$ cat src/rtl/ew_fifo_wr_ctrl_if.sv
// Write-side port bundle of the async FIFO: push request, synchronised read pointer in;
// RAM strobe/address, Gray write pointer, fill level and flags out.
interface ew_fifo_wr_ctrl_if #(
    parameter int ADDR_WIDTH = 4
);
    logic                  wr_en;
    logic [ADDR_WIDTH:0]   rd_ptr_gray_s;
    logic                  ram_we;
    logic [ADDR_WIDTH-1:0] wr_addr;
    logic [ADDR_WIDTH:0]   wr_ptr_gray;
    logic [ADDR_WIDTH:0]   wr_count;
    logic                  full;
    logic                  almost_full;
    logic                  overflow;

    modport master (
        output wr_en, rd_ptr_gray_s,
        input  ram_we, wr_addr, wr_ptr_gray, wr_count, full, almost_full, overflow
    );

    modport slave (
        input  wr_en, rd_ptr_gray_s,
        output ram_we, wr_addr, wr_ptr_gray, wr_count, full, almost_full, overflow
    );
endinterface

$ cat src/rtl/ew_fifo_wr_ctrl.sv
// Async FIFO write-domain controller: owns write pointer, RAM strobe, Gray pointer and fill flags.
// Latency: ram_we combinational with wr_en; pointer/count/flags registered, visible one edge later.
// Backpressure: pushes are dropped while full is high (flagged by overflow); init_n low blocks pushes.
module ew_fifo_wr_ctrl #(
    parameter int ADDR_WIDTH = 4,
    parameter int AF_LEVEL   = 2,
    parameter int ERR_MODE   = 0
) (
    input  logic clk,
    input  logic rst_n,
    input  logic init_n,
    ew_fifo_wr_ctrl_if.slave bus
);
    localparam int PW = ADDR_WIDTH + 1;
    localparam logic [ADDR_WIDTH:0] DEPTH  = {1'b1, {ADDR_WIDTH{1'b0}}};
    localparam logic [ADDR_WIDTH:0] AF_THR = DEPTH - PW'(AF_LEVEL);

    logic [ADDR_WIDTH:0]   wbin_q, wbin_d;
    logic [ADDR_WIDTH:0]   gray_q, gray_d;
    logic [ADDR_WIDTH-1:0] addr_q, addr_d;
    logic [ADDR_WIDTH:0]   cnt_q, cnt_d;
    logic                  full_q, full_d;
    logic                  af_q, af_d;
    logic                  ovf_q, ovf_d;
    logic [ADDR_WIDTH:0]   rbin;
    logic                  acc;
    logic                  ovf_ev;

    // Bit i of the binary read pointer is the XOR of Gray bits MSB..i.
    always_comb begin
        rbin = '0;
        for (int i = 0; i <= ADDR_WIDTH; i++) begin
            rbin[i] = ^(bus.rd_ptr_gray_s >> i);
        end
    end

    always_comb begin
        // rst_n gating keeps the RAM strobe quiet while the pointer is held in reset.
        acc    = bus.wr_en & ~full_q & init_n & rst_n;
        ovf_ev = bus.wr_en & full_q & init_n;
        wbin_d = wbin_q + PW'(acc);
        gray_d = wbin_d ^ (wbin_d >> 1);
        addr_d = wbin_d[ADDR_WIDTH-1:0];
        cnt_d  = wbin_d - rbin;
        full_d = (cnt_d == DEPTH);
        af_d   = (cnt_d >= AF_THR);
        ovf_d  = (ERR_MODE == 0) ? (ovf_q | ovf_ev) : ovf_ev;
        if (!init_n) begin
            wbin_d = '0;
            gray_d = '0;
            addr_d = '0;
            cnt_d  = '0;
            full_d = 1'b0;
            af_d   = 1'b0;
            ovf_d  = 1'b0;
        end
    end

    always_ff @(posedge clk or negedge rst_n) begin
        if (!rst_n) begin
            wbin_q <= '0;
            gray_q <= '0;
            addr_q <= '0;
            cnt_q  <= '0;
            full_q <= 1'b0;
            af_q   <= 1'b0;
            ovf_q  <= 1'b0;
        end else begin
            wbin_q <= wbin_d;
            gray_q <= gray_d;
            addr_q <= addr_d;
            cnt_q  <= cnt_d;
            full_q <= full_d;
            af_q   <= af_d;
            ovf_q  <= ovf_d;
        end
    end

    assign bus.ram_we      = acc;
    assign bus.wr_addr     = addr_q;
    assign bus.wr_ptr_gray = gray_q;
    assign bus.wr_count    = cnt_q;
    assign bus.full        = full_q;
    assign bus.almost_full = af_q;
    assign bus.overflow    = ovf_q;
endmodule

$ cat src/flat_wrapper.sv
// flat-port wrapper written by rule: the top's interface ports become plain ports
module ew_fifo_wr_ctrl_flat 
#(
    parameter int ADDR_WIDTH = 4,
    parameter int AF_LEVEL   = 2,
    parameter int ERR_MODE   = 0
)
  (clk, rst_n, init_n, bus_wr_en, bus_rd_ptr_gray_s, bus_ram_we, bus_wr_addr, bus_wr_ptr_gray, bus_wr_count, bus_full, bus_almost_full, bus_overflow);
  ew_fifo_wr_ctrl_if #(.ADDR_WIDTH(ADDR_WIDTH)) bus_i ();
  input  logic clk;
  input  logic rst_n;
  input  logic init_n;
  input wire logic [$bits(bus_i.wr_en)-1:0] bus_wr_en;
  input wire logic [$bits(bus_i.rd_ptr_gray_s)-1:0] bus_rd_ptr_gray_s;
  output wire logic [$bits(bus_i.ram_we)-1:0] bus_ram_we;
  output wire logic [$bits(bus_i.wr_addr)-1:0] bus_wr_addr;
  output wire logic [$bits(bus_i.wr_ptr_gray)-1:0] bus_wr_ptr_gray;
  output wire logic [$bits(bus_i.wr_count)-1:0] bus_wr_count;
  output wire logic [$bits(bus_i.full)-1:0] bus_full;
  output wire logic [$bits(bus_i.almost_full)-1:0] bus_almost_full;
  output wire logic [$bits(bus_i.overflow)-1:0] bus_overflow;
  assign bus_i.wr_en = bus_wr_en;
  assign bus_i.rd_ptr_gray_s = bus_rd_ptr_gray_s;
  assign bus_ram_we = bus_i.ram_we;
  assign bus_wr_addr = bus_i.wr_addr;
  assign bus_wr_ptr_gray = bus_i.wr_ptr_gray;
  assign bus_wr_count = bus_i.wr_count;
  assign bus_full = bus_i.full;
  assign bus_almost_full = bus_i.almost_full;
  assign bus_overflow = bus_i.overflow;
  ew_fifo_wr_ctrl #(.ADDR_WIDTH(ADDR_WIDTH), .AF_LEVEL(AF_LEVEL), .ERR_MODE(ERR_MODE)) u_core (.clk(clk), .rst_n(rst_n), .init_n(init_n), .bus(bus_i));
endmodule
$ cat config.mk
export PLATFORM = asap7
export DESIGN_NAME = ew_fifo_wr_ctrl_flat
export DESIGN_NICKNAME = d
export VERILOG_FILES = /design/src/rtl/ew_fifo_wr_ctrl_if.sv /design/src/rtl/ew_fifo_wr_ctrl.sv /design/src/flat_wrapper.sv
export SDC_FILE = /design/constraint.sdc
export NUM_CORES = 1
export LEC_CHECK = 0
export ABC_AREA = 0
export BUFFER_PORTS_ARGS = -buffer_cell BUFx4_ASAP7_75t_R
export CORE_MARGIN = 2
export CORE_UTILIZATION = 50
export CORNER = WC
export DETAILED_ROUTE_END_ITERATION = 8
export HOLD_SLACK_MARGIN = 15.0
export PLACE_DENSITY = 0.86
export SYNTH_ARGS = -nofsm -noshare
export SYNTH_HDL_FRONTEND = slang
export SYNTH_SLANG_ARGS = --single-unit
$ cat constraint.sdc
# times in ps, capacitances in fF
create_clock -name clk -period 1800 [get_ports clk]
set_input_delay 180 -clock clk [delete_from_list [all_inputs] [get_ports clk]]
set_output_delay 180 -clock clk [all_outputs]
set_load 10 [all_outputs]
---- Word level (Yosys, flattened, before mapping) ----
Index checks and enable logic that the tools add are counted.
storage, ports and cells
  register bits ........................... 22
  logic and storage cells ................. 31
  bits of input ports ..................... 9
  output and inout port bits .............. 18
operators by class
  multiplexer cells ....................... 7
  $lt $le $gt $ge ......................... 1
  $add $sub $neg .......................... 2
  reductions and logical operators ........ 5
  eq/ne operators ......................... 1
  bitwise gates (word level) .............. 8
operators with widths
  kind                  count
  $reduce_xor A5 Y1     5
  $mux W5               3
  $add A5 B1 Y5         1
  $and A1 B1 Y1         5
  $eq A5 B5 Y1 const B  1
  $ge A5 B4 Y1 const B  1
  $sub A5 B5 Y5         1
  $xor A5 B4 Y5         1
  $mux W4               1
  $mux W1               3
  $not A1 Y1            1
  $or A1 B1 Y1          1

---- Logic depth before layout (Yosys ltp) ----
Gate-level depths: netlist (run 1).
  depth in word-level cells ............... 8
  mapped depth ............................ 13
  mapped depth without buffers ............ 12

---- Worst setup path after synthesis (run 1) ----
Ideal clock, no wire load.
  kind .................................... input to register
  start point ............................. input bus_rd_ptr_gray_s[4]
  end point ............................... register u_core.full_q (netlist: u_core.bus.full)
  setup time .............................. 32.4 ps
  data required time ...................... 1767.6 ps
  arrival time ............................ 759.9 ps
  cell stages on the path ................. 13
  path slack .............................. 1007.7 ps
  cell sequence ........................... XOR2x2 > XNOR2x2 > XNOR2x1 > XOR2x2 > AND2x2 > FAx1 > INVx1 > FAx1 > XOR2x2 > XOR2x2 > OA21x2 > OA211x2 > BUFx6f
on the way
  longest elaborated chain between the ends .. 4
RTL lines
  what                  line                   source
  start, declared       flat_wrapper.sv:14     input wire logic [$bits(bus_i.rd_ptr_gray_s)-1:0] bus_rd_ptr_gray_s;
  $reduce_xor A5 Y1     ew_fifo_wr_ctrl.sv:33  rbin[i] = ^(bus.rd_ptr_gray_s >> i);
  $sub A5 B5 Y5 (*)     ew_fifo_wr_ctrl.sv:44  cnt_d = wbin_d - rbin;
  $eq A5 B5 Y1 (*)      ew_fifo_wr_ctrl.sv:45  full_d = (cnt_d == DEPTH);
  $mux W1 (*)           ew_fifo_wr_ctrl.sv:48  if (!init_n) begin
  via u_core.full_d     ew_fifo_wr_ctrl.sv:22  logic full_q, full_d;
  end signal, assigned  ew_fifo_wr_ctrl.sv:73  full_q <= full_d;
  end, declared         ew_fifo_wr_ctrl.sv:22
Mark *: on every way through the listed nets, which the timed path passes. The rest lies on a longest branch.

---- Final worst setup path (run 1) ----
  start point ............................. input bus_rd_ptr_gray_s[4]
  end point ............................... register u_core.full_q (netlist: u_core.bus.full)
on the way
  longest elaborated chain between the ends .. 4
RTL lines
  what               line
  $reduce_xor A5 Y1  ew_fifo_wr_ctrl.sv:33
  $sub A5 B5 Y5 (*)  ew_fifo_wr_ctrl.sv:44
  $eq A5 B5 Y1 (*)   ew_fifo_wr_ctrl.sv:45
  $mux W1 (*)        ew_fifo_wr_ctrl.sv:48
Mark *: on every way between the ends. The rest lies on a longest branch, timed or not.

==> flow_metrics.py, run 1 <==
metrics = {
    "floorplan": {
        "pin_count": 27,
        "die_w_um": 9.65,
        "die_h_um": 9.65,
        "start_util_pct": 53.2,
        "row_count": 20,
        "dieArea_sq_um": 93.1,
        "core-area_sq_um": 30.0,
    },
    "synth": {
        "synthTopCellsByArea": "DFFASRHQNx1 40%, XNOR2x2 7.0%, AND2x2 6.0%, INVx1 6.0%, XOR2x2 5.0%",
        "synthArstFlopShare_pct": 100,
        "yosys_warnings": 1,
        "netlist-cell-type-count": 27,
        "synth-seq-cells": 17,
        "synth_area_sq_um": 16.0,
        "synth_common_cells": "22 x INVx1, 17 x DFFASRHQNx1, 11 x AND2x2",
        "syn_area_per_cell_sq_um": 0.140,
        "synthCells": 114,
        "synth_top_area_share_pct": 40.4,
        "yosysMostFrequentCell": "INVx1",
        "synth_flop_cell": "DFFASRHQNx1",
        "ys_seq_area_share_pct": 40.4,
        "synth_top_area_cell": "DFFASRHQNx1",
    },
    "finish": {
        "drive_above_1_share_pct": 40.1,
        "final_util_pct": 68.0,
        "fill_cells": 167,
        "area_growth_pct": 27.9,
        "diodes": 0,
        "fin_nets": 169,
    },
    "clocking": {
        "worst_skew_pair.late_latency_ps": 64,
        "cts_resized": 0,
        "cts.sinks": 17,
        "cts_tree": "built",
        "cts_setup_buffers": 0,
        "htreeDepth": 1,
        "cts_buffers": 3,
        "clk_pin_slew_worst_paths_ps": 44,
        "cts_buffer_depth": 2,
        "holdBufCountCts": 0,
        "root_buffer": "BUFx2",
    },
    "routing": {
        "vias_per_cell": 5.28,
        "vias": 1040,
        "drt_pass1_iterations": 2,
        "totalWireLength_um": 272,
        "first_iter_violations": 12,
        "postRouteAntennaNets": 0,
        "wire_per_inst_um": 1.38,
        "drc": 0,
    },
    "setup_path": {
        "cp_max_fo": 7,
        "critPathCaptureType": "register",
        "worstSetupPathType": "primary input to register",
        "critPathLaunchType": "primary input",
        "worstPathArrival_ps": 803,
        "crit_required_ps": 1835,
    },
    "place": {
        "io_buffers": 26,
        "post-dp-hpwl_um": 239,
        "gp_congestion": 0.466,
    },
    "sta": {
        "hold_violations": 0,
        "timing.fmax_mhz": 1300,
        "fin_crit_ps": 768,
        "timing.final.crit_share_pct": 42.7,
        "drv_slew": 0,
        "fin_setup_tns_ps": 0,
        "timing.slew.headroom_pct": 52.6,
        "skew_ps": 6.02,
        "rsz0062_at_grt": "no",
        "setup_viol": 0,
        "max_slew.worst_pin.slew_ps": 152,
    },
    "global_route": {
        "overflow": 0,
        "grt_pass1_vias": 985,
        "grt_max_degree": 19,
        "track_usage_pct": 3.75,
        "grt_pass1_wl_um": 450,
    },
    "job": {
        "maxCapViolations": 0,
    },
    "power": {
        "vdd_drop_max_uv": 937,
        "power_leakage_nw": 240,
        "finalPower_uw": 22.2,
        "p_per_area_nw_per_um2": 1090,
    },
    "outcome": {
        "outcome": "finished, final reports clean",
    },
    "worst_hold_path": {
        "hold_class": "register to register",
    },
}
path summary, 6_finish.rpt:
check	start	to	slack (ps)	depth (start not counted)
max in group asynchronous	rst_n	u_core.bus.wr_count[4]	1658	1
min in group asynchronous	rst_n	u_core.bus.almost_full	117	1
worst max register to register	u_core.bus.full	u_core.bus.full	1139	11
worst min register to register	u_core.bus.wr_ptr_gray[4]	u_core.bus.wr_ptr_gray[3]	114	2
worst min-delay path	u_core.bus.wr_ptr_gray[4]	u_core.bus.wr_ptr_gray[3]	114	2
worst max-delay path	bus_rd_ptr_gray_s[4]	u_core.bus.full	1032	13
sequential cells by signal (all words and copies together), names as in the netlist:
name,flops
u_core.wbin_q,4
u_core.bus.overflow,1
u_core.bus.wr_ptr_gray,5
u_core.bus.wr_count,5
u_core.bus.full,1
u_core.bus.almost_full,1
through the flow:
step | std cells | worst slack [ps] | hold slack, ps | area (sq um)
final | 197 | 1032 | 114 | 20.4
after floorplan | 130 | 1008 | 111 | 16.7
after global routing | 197 | 1019 | 116 | 20.4
after detailed placement | 193 | 961 | 116 | 20.1
after global placement | 193 | 978 | 115 | 20.1
after CTS | 197 | 1033 | 115 | 20.4
cells by family after synthesis:
group	after synthesis	synth area share, %
DFF	17	40.4
other	1	0.274
AOI/OAI and AO/OA	21	14.2
buffers and inverters	26	8.68
xor gates and xnor gates	14	14.2
and+or+nand+nor	33	19.6
adders and majority gates	2	2.56
metal layers:
| layer | track usage, % | wire, um | vias to the layer above |
|---|---|---|---|
| M3 | 8.21 | 142 | 61 |
| M5 | 1.22 | 11 | 0 |
| M6 | 0 | 0 | 0 |
| M1 | - | - | 419 |
| M4 | 1.25 | 30 | 16 |
| M7 | 0 | 0 | - |
| M2 | 7.41 | 87 | 544 |
power by group:
| part | internal [mW] | switching, mW | leakage (nW) |
|---|---|---|---|
| logic | 0.00452 | 0.00641 | 203 |
| clock network | 0.00176 | 0.00252 | 3.77 |
| registers | 0.00653 | 0.000226 | 33.1 |
| total | 0.0128 | 0.00916 | 240 |
worst max-delay path, cell delays in order:
cell and delay, ps:
BUFx4 36, XOR2x2 65, XNOR2x2 75, XNOR2x1 48
XOR2x2 51, AND2x2 34, FAx1 44, INVx1 49
FAx1 46, XOR2x2 55, XOR2x2 50, OA21x2 30
OA211x2 37
cell type report:
class	instances	area [sq um]	share of cell area [%]
tap	40	1.17	5.71
tie	17	0.744	3.64
sequential	17	6.44	31.6
inverter	23	1.02	5.00
multi-input combinational	70	8.09	39.6
clock buffer	4	0.292	1.43
timing repair buffer	26	2.65	13.0
placed cells by master (no fill, tap or decap):
cell type    Yosys  layout
NAND2x1          4       4
OR2x4            1       1
OR2x2            1       1
OA21x2           4       4
XNOR2x1          2       2
FAx1             2       2
BUFx2            1       4
AOI211x1         2       2
AND4x1           3       3
INVx1           22      22
NOR3x1           1       1
OR3x1            3       3
AOI21x1          4       4
OA211x2          2       2
AND4x2           1       1
DFFASRHQNx1     17      17
OAI21x1          1       1
TIEHIx1          1      17
XOR2x2           5       5
AND3x1           5       5
AO21x1           8       8
INVx2            1       1
NOR2x1           2       2
BUFx4            0      26
AND2x2          11      11
NAND3x1          1       1
XNOR2x2          7       7
Power figures use the tool's default switching activity.
==> run 2, diff against run 1 <==
Clock period 1800 ps to 780 ps, I/O delays scaled along.
==> run 2 against run 1 <==
  * Cell count is 1.0% higher
  * Sequential power is 130% higher
  * Clock skew is 0.37 ps higher
  * Largest power group unchanged
  * First-iteration DRC count grew to 3.3 times the previous value
  * Via count is 0.96% higher
==> flow_metrics.py, run 2 (same netlist as run 1, synthesis figures left out) <==
metrics = {
    "clocking": {
        "holdBufCountCts": 1,
        "htreeDepth": 1,
        "cts_buffers": 3,
        "clk_pin_slew_worst_paths_ps": 44,
        "cts_buffer_depth": 2,
        "worst_skew_pair.late_latency_ps": 65,
        "cts_resized": 0,
        "root_buffer": "BUFx2",
        "cts_setup_buffers": 0,
        "cts.sinks": 17,
        "cts_tree": "built",
    },
    "routing": {
        "drc": 0,
        "vias_per_cell": 5.28,
        "postRouteAntennaNets": 0,
        "first_iter_violations": 40,
        "wire_per_inst_um": 1.41,
        "totalWireLength_um": 281,
        "vias": 1050,
        "drt_pass1_iterations": 2,
    },
    "setup_path": {
        "cp_max_fo": 7,
        "cp_slowest_cell": "XNOR2x2",
        "worstPathArrival_ps": 699,
        "critPathCaptureType": "register",
        "cpMostUsedCell": "XOR2x2",
        "crit_required_ps": 816,
        "path_cells": "BUFx4 -> XOR2x2 -> XNOR2x2 -> XNOR2x1 -> XOR2x2 -> AND2x2 -> FAx1 -> INVx1 -> FAx1 -> XOR2x2 -> XOR2x2 -> OA21x2 -> OA211x2",
        "critPathBufInv": 2,
        "critPathLaunchType": "primary input",
        "critical_path.max_stage_delay_ps": 75,
        "crit_family": "XOR/XNOR gates",
        "worstSetupPathType": "primary input to register",
    },
    "sta": {
        "timing.fmax_mhz": 1510,
        "setup_viol": 0,
        "hold_violations": 0,
        "drv_slew": 0,
        "rsz0062_at_grt": "no",
        "fin_setup_tns_ps": 0,
        "timing.final.crit_share_pct": 85.0,
        "max_slew.worst_pin.slew_ps": 97.5,
        "hold-worst-slack_ps": 36.6,
        "setup_ws_ps": 117,
        "fin_crit_ps": 663,
        "skew_ps": 6.39,
        "timing.slew.headroom_pct": 69.5,
    },
    "power": {
        "power_leakage_nw": 243,
        "p_per_area_nw_per_um2": 2480,
        "vdd_drop_max_uv": 1860,
    },
    "place": {
        "post-dp-hpwl_um": 244,
        "gp_congestion": 0.467,
        "io_buffers": 26,
        "pre_cts_slack_ps": 45.0,
    },
    "global_route": {
        "grt_pass1_wl_um": 465,
        "m4_usage_pct": 1.48,
        "track_usage_pct": 3.92,
        "grt_pass1_vias": 1012,
        "overflow": 0,
        "grtUsagem3_pct": 8.51,
        "grt_max_degree": 19,
        "grt-busiest-layer": "M3",
        "use_m2_pct": 7.18,
    },
    "floorplan": {
        "row_count": 20,
        "pin_count": 27,
        "start_util_pct": 53.2,
        "dieArea_sq_um": 93.1,
        "core-area_sq_um": 30.0,
        "die_w_um": 9.65,
        "die_h_um": 9.65,
    },
    "finish": {
        "diodes": 0,
        "fin_nets": 171,
        "area_growth_pct": 28.8,
        "multiInputGateArea_sq_um": 8.09,
        "fill_cells": 162,
        "final_util_pct": 68.4,
        "drive_above_1_share_pct": 40.9,
        "final_common_cell": "BUFx4",
        "seq_area_sq_um": 6.44,
        "final_cell_mix": "26 x BUFx4, 22 x INVx1, 17 x DFFASRHQNx1, 17 x TIEHIx1, 11 x AND2x2",
    },
    "worst_hold_path": {
        "hold_class": "primary input to asynchronous set/reset pin",
    },
    "outcome": {
        "outcome": "finished, final reports clean",
    },
    "job": {
        "maxCapViolations": 0,
    },
}
## run 2: cell types whose count changed in the layout (fill, tap and decap cells not counted), sizes merged
| cell | delta |
|---|---|
| BUF | +2 |
## run 2: where the power goes
part	switching, mW	internal, mW
combinational	0.0148	0.0105
sequential	0.000512	0.0151
clock	0.00580	0.00405
## run 2: final cells by class
type	count	area share, %
multi-input combinational	70	39.4
sequential	17	31.3
timing repair buffer	28	13.6
tap	40	5.67
inverter	23	4.96
tie	17	3.62
clock buffer	4	1.42
## run 2: layer usage
metal	vias up	wire [um]	part of all wire, %
M6	0	0	0
M5	0	14	5.0
M7	-	0	0
M4	16	31	11
M2	550	88	31
M1	423	-	-
M3	61	146	52
## run 2: worst paths after layout
| check | from | to | slack, ps | cells after the start |
|---|---|---|---|---|
| worst min register to register | u_core.wbin_q[1] | u_core.bus.wr_ptr_gray[0] | 116 | 2 |
| max in group asynchronous | rst_n | u_core.bus.wr_count[4] | 717 | 2 |
| worst max-delay path | bus_rd_ptr_gray_s[4] | u_core.bus.full | 117 | 13 |
| worst max register to register | u_core.bus.full | u_core.bus.full | 141 | 11 |
| worst min-delay path | rst_n | u_core.bus.wr_count[2] | 37 | 2 |
| min in group clk | init_n | u_core.wbin_q[2] | 59 | 2 |
## run 2: per-stage QoR
stage	std cells	total power [mW]	area, sq um
2_1_floorplan	130	0.0363	16.7
3_3_place_gp	194	0.0414	20.2
3_5_place_dp	194	0.0417	20.2
4_1_cts	199	0.0514	20.6
5_1_grt	199	0.0529	20.6
6_report	199	0.0510	20.6
## run 2: worst register-to-register path, stage delays in order, from the launching register on
cell and delay, ps:
DFFASRHQNx1 95, AND4x1 78, BUFx2 61, NAND2x1 40, NAND2x1 43, FAx1 40, INVx1 46, FAx1 41
XOR2x2 54, XOR2x2 51, OA21x2 30, OA211x2 38
==> run 3, diff against run 2 <==
==> constraint.sdc (replaced) <==
# times in ps, capacitances in fF
create_clock -name clk -period 780 [get_ports clk]
set_input_delay 156 -clock clk [delete_from_list [all_inputs] [get_ports clk]]
set_output_delay 156 -clock clk [all_outputs]
set_load 10 [all_outputs]
==> run 3 against run 2 <==
  * Via count rose by 1.5%
  * Critical path type unchanged
  * Die area did not move
  * Sequential power is essentially flat
  * Largest power group unchanged
  * Combinational power barely moved
  * Cell count increased by 1.5%
  * Register-to-register slack better by 25 ps
  * Setup slack worse by 44 ps
==> flow_metrics.py, run 3 (same netlist as run 1, synthesis figures left out) <==
metrics = {
    "outcome": {
        "outcome": "finished, final reports clean",
    },
    "sta": {
        "fin_setup_tns_ps": 0,
        "setup_viol": 0,
        "timing.final.crit_share_pct": 90.7,
        "timing.slew.headroom_pct": 66.2,
        "drv_slew": 0,
        "rsz0062_at_grt": "no",
        "max_slew.worst_pin.slew_ps": 108,
        "skew_ps": 6.01,
        "timing.fmax_mhz": 1410,
        "hold-worst-slack_ps": 116,
        "setup_ws_ps": 72.6,
        "fin_crit_ps": 707,
        "hold_violations": 0,
    },
    "global_route": {
        "overflow": 0,
        "track_usage_pct": 3.86,
        "grt_max_degree": 18,
        "grt_pass1_vias": 969,
        "grt_pass1_wl_um": 456,
    },
    "clocking": {
        "cts_buffers": 3,
        "clk_pin_slew_worst_paths_ps": 44,
        "holdBufCountCts": 0,
        "cts_resized": 0,
        "cts_tree": "built",
        "cts.sinks": 17,
        "cts_buffer_depth": 2,
        "htreeDepth": 1,
        "root_buffer": "BUFx2",
        "cts_setup_buffers": 0,
        "worst_skew_pair.late_latency_ps": 64,
    },
    "place": {
        "post-dp-hpwl_um": 244,
        "placed_cells": 198,
        "pre_cts_slack_ps": 0.864,
        "dpl_cell_area_sq_um": 20.5,
        "gp_congestion": 0.472,
        "io_buffers": 26,
    },
    "worst_hold_path": {
        "hold_class": "register to register",
    },
    "power": {
        "power_leakage_nw": 246,
        "vdd_drop_max_uv": 2010,
        "p_per_area_nw_per_um2": 2470,
    },
    "setup_path": {
        "critPathLaunchType": "primary input",
        "worstPathArrival_ps": 743,
        "reg2reg_to": "u_core.bus.full",
        "critPathCaptureType": "register",
        "worstSetupPathType": "primary input to register",
        "startpoint": "bus_rd_ptr_gray_s[4]",
        "r2r-start": "u_core.bus.full",
        "r2r_cells": 11,
        "setup.worst_path.end": "u_core.bus.full",
        "cp_max_fo": 4,
        "r2r_slack_ps": 166,
        "crit_required_ps": 816,
    },
    "finish": {
        "final_area_sq_um": 20.8,
        "layout.cells.non_filler": 202,
        "drive_above_1_share_pct": 42.0,
        "final_cell_mix": "26 x BUFx4, 22 x INVx1, 17 x DFFASRHQNx1, 17 x TIEHIx1, 11 x AND2x2",
        "final_common_cell": "BUFx4",
        "fin_nets": 174,
        "diodes": 0,
        "fill_cells": 178,
        "area_growth_pct": 30.1,
    },
    "floorplan": {
        "die_w_um": 9.65,
        "start_util_pct": 53.2,
        "dieArea_sq_um": 93.1,
        "row_count": 20,
        "pin_count": 27,
        "die_h_um": 9.65,
        "core-area_sq_um": 30.0,
    },
    "routing": {
        "drc": 0,
        "first_iter_violations": 45,
        "vias": 1066,
        "wire_per_inst_um": 1.37,
        "vias_per_cell": 5.28,
        "postRouteAntennaNets": 0,
        "drt_pass1_iterations": 2,
        "totalWireLength_um": 276,
    },
    "job": {
        "maxCapViolations": 0,
    },
}
-- run 3: changes by cell type in the layout (fill, tap and decap cells not counted) --
cell / previous run / this run
BUFx2: 6 / 9
-- run 3: area by class of cell --
class / count / area (sq um) / area share, %
multi-input cells: 70 / 8.09 / 38.9
flip-flops and latches: 17 / 6.44 / 31.0
repair buffers: 31 / 3.02 / 14.5
well taps: 40 / 1.17 / 5.61
inverters: 23 / 1.02 / 4.91
tie cells: 17 / 0.744 / 3.58
clock buffers: 4 / 0.292 / 1.40
-- run 3: worst min path at each step --
stage | from | end | slack, ps | cells past startpoint
2_1_floorplan | u_core.bus.wr_ptr_gray[4] | u_core.bus.wr_ptr_gray[3] | 111 | 2
3_3_place_gp | u_core.bus.wr_ptr_gray[4] | u_core.bus.wr_ptr_gray[3] | 115 | 2
3_5_place_dp | u_core.bus.wr_ptr_gray[4] | u_core.bus.wr_ptr_gray[3] | 117 | 2
4_1_cts | u_core.bus.wr_ptr_gray[4] | u_core.bus.wr_ptr_gray[3] | 116 | 2
5_1_grt | u_core.bus.wr_ptr_gray[4] | u_core.bus.wr_ptr_gray[3] | 121 | 2
6_report | u_core.bus.wr_ptr_gray[4] | u_core.bus.wr_ptr_gray[3] | 116 | 2
-- run 3: metrics by stage --
stage          utilization (%)  power, mW
4_1_cts                   69.2     0.0517
2_1_floorplan                -     0.0363
3_3_place_gp              68.2     0.0418
3_5_place_dp              68.2     0.0422
5_1_grt                   69.2     0.0535
6_report                  69.2     0.0514
-- run 3: power breakdown --
part           total, mW  switching (mW)  leakage, nW  internal (mW)
logic             0.0259          0.0149          209         0.0108
clock network    0.00989         0.00583         3.77        0.00406
registers         0.0156        0.000526         33.1         0.0151
-- run 3: critical path: stages --
cell and delay [ps]:
BUFx4 36, XOR2x2 53, XNOR2x2 58, XNOR2x1 42, XOR2x2 52, AND2x2 35, FAx1 44, INVx1 49
FAx1 44, XOR2x2 55, XOR2x2 50, OA21x2 30, OA211x2 37
-- run 3: routing by layer --
metal  track usage [%]  vias to the layer above  wire [um]
M5                1.86                        0         14
M6                   0                        0          0
M4                1.43                       16         34
M2                7.39                      558         85
M3                8.07                       64        142
M7                   0                        -          0
M1                   -                      428          -
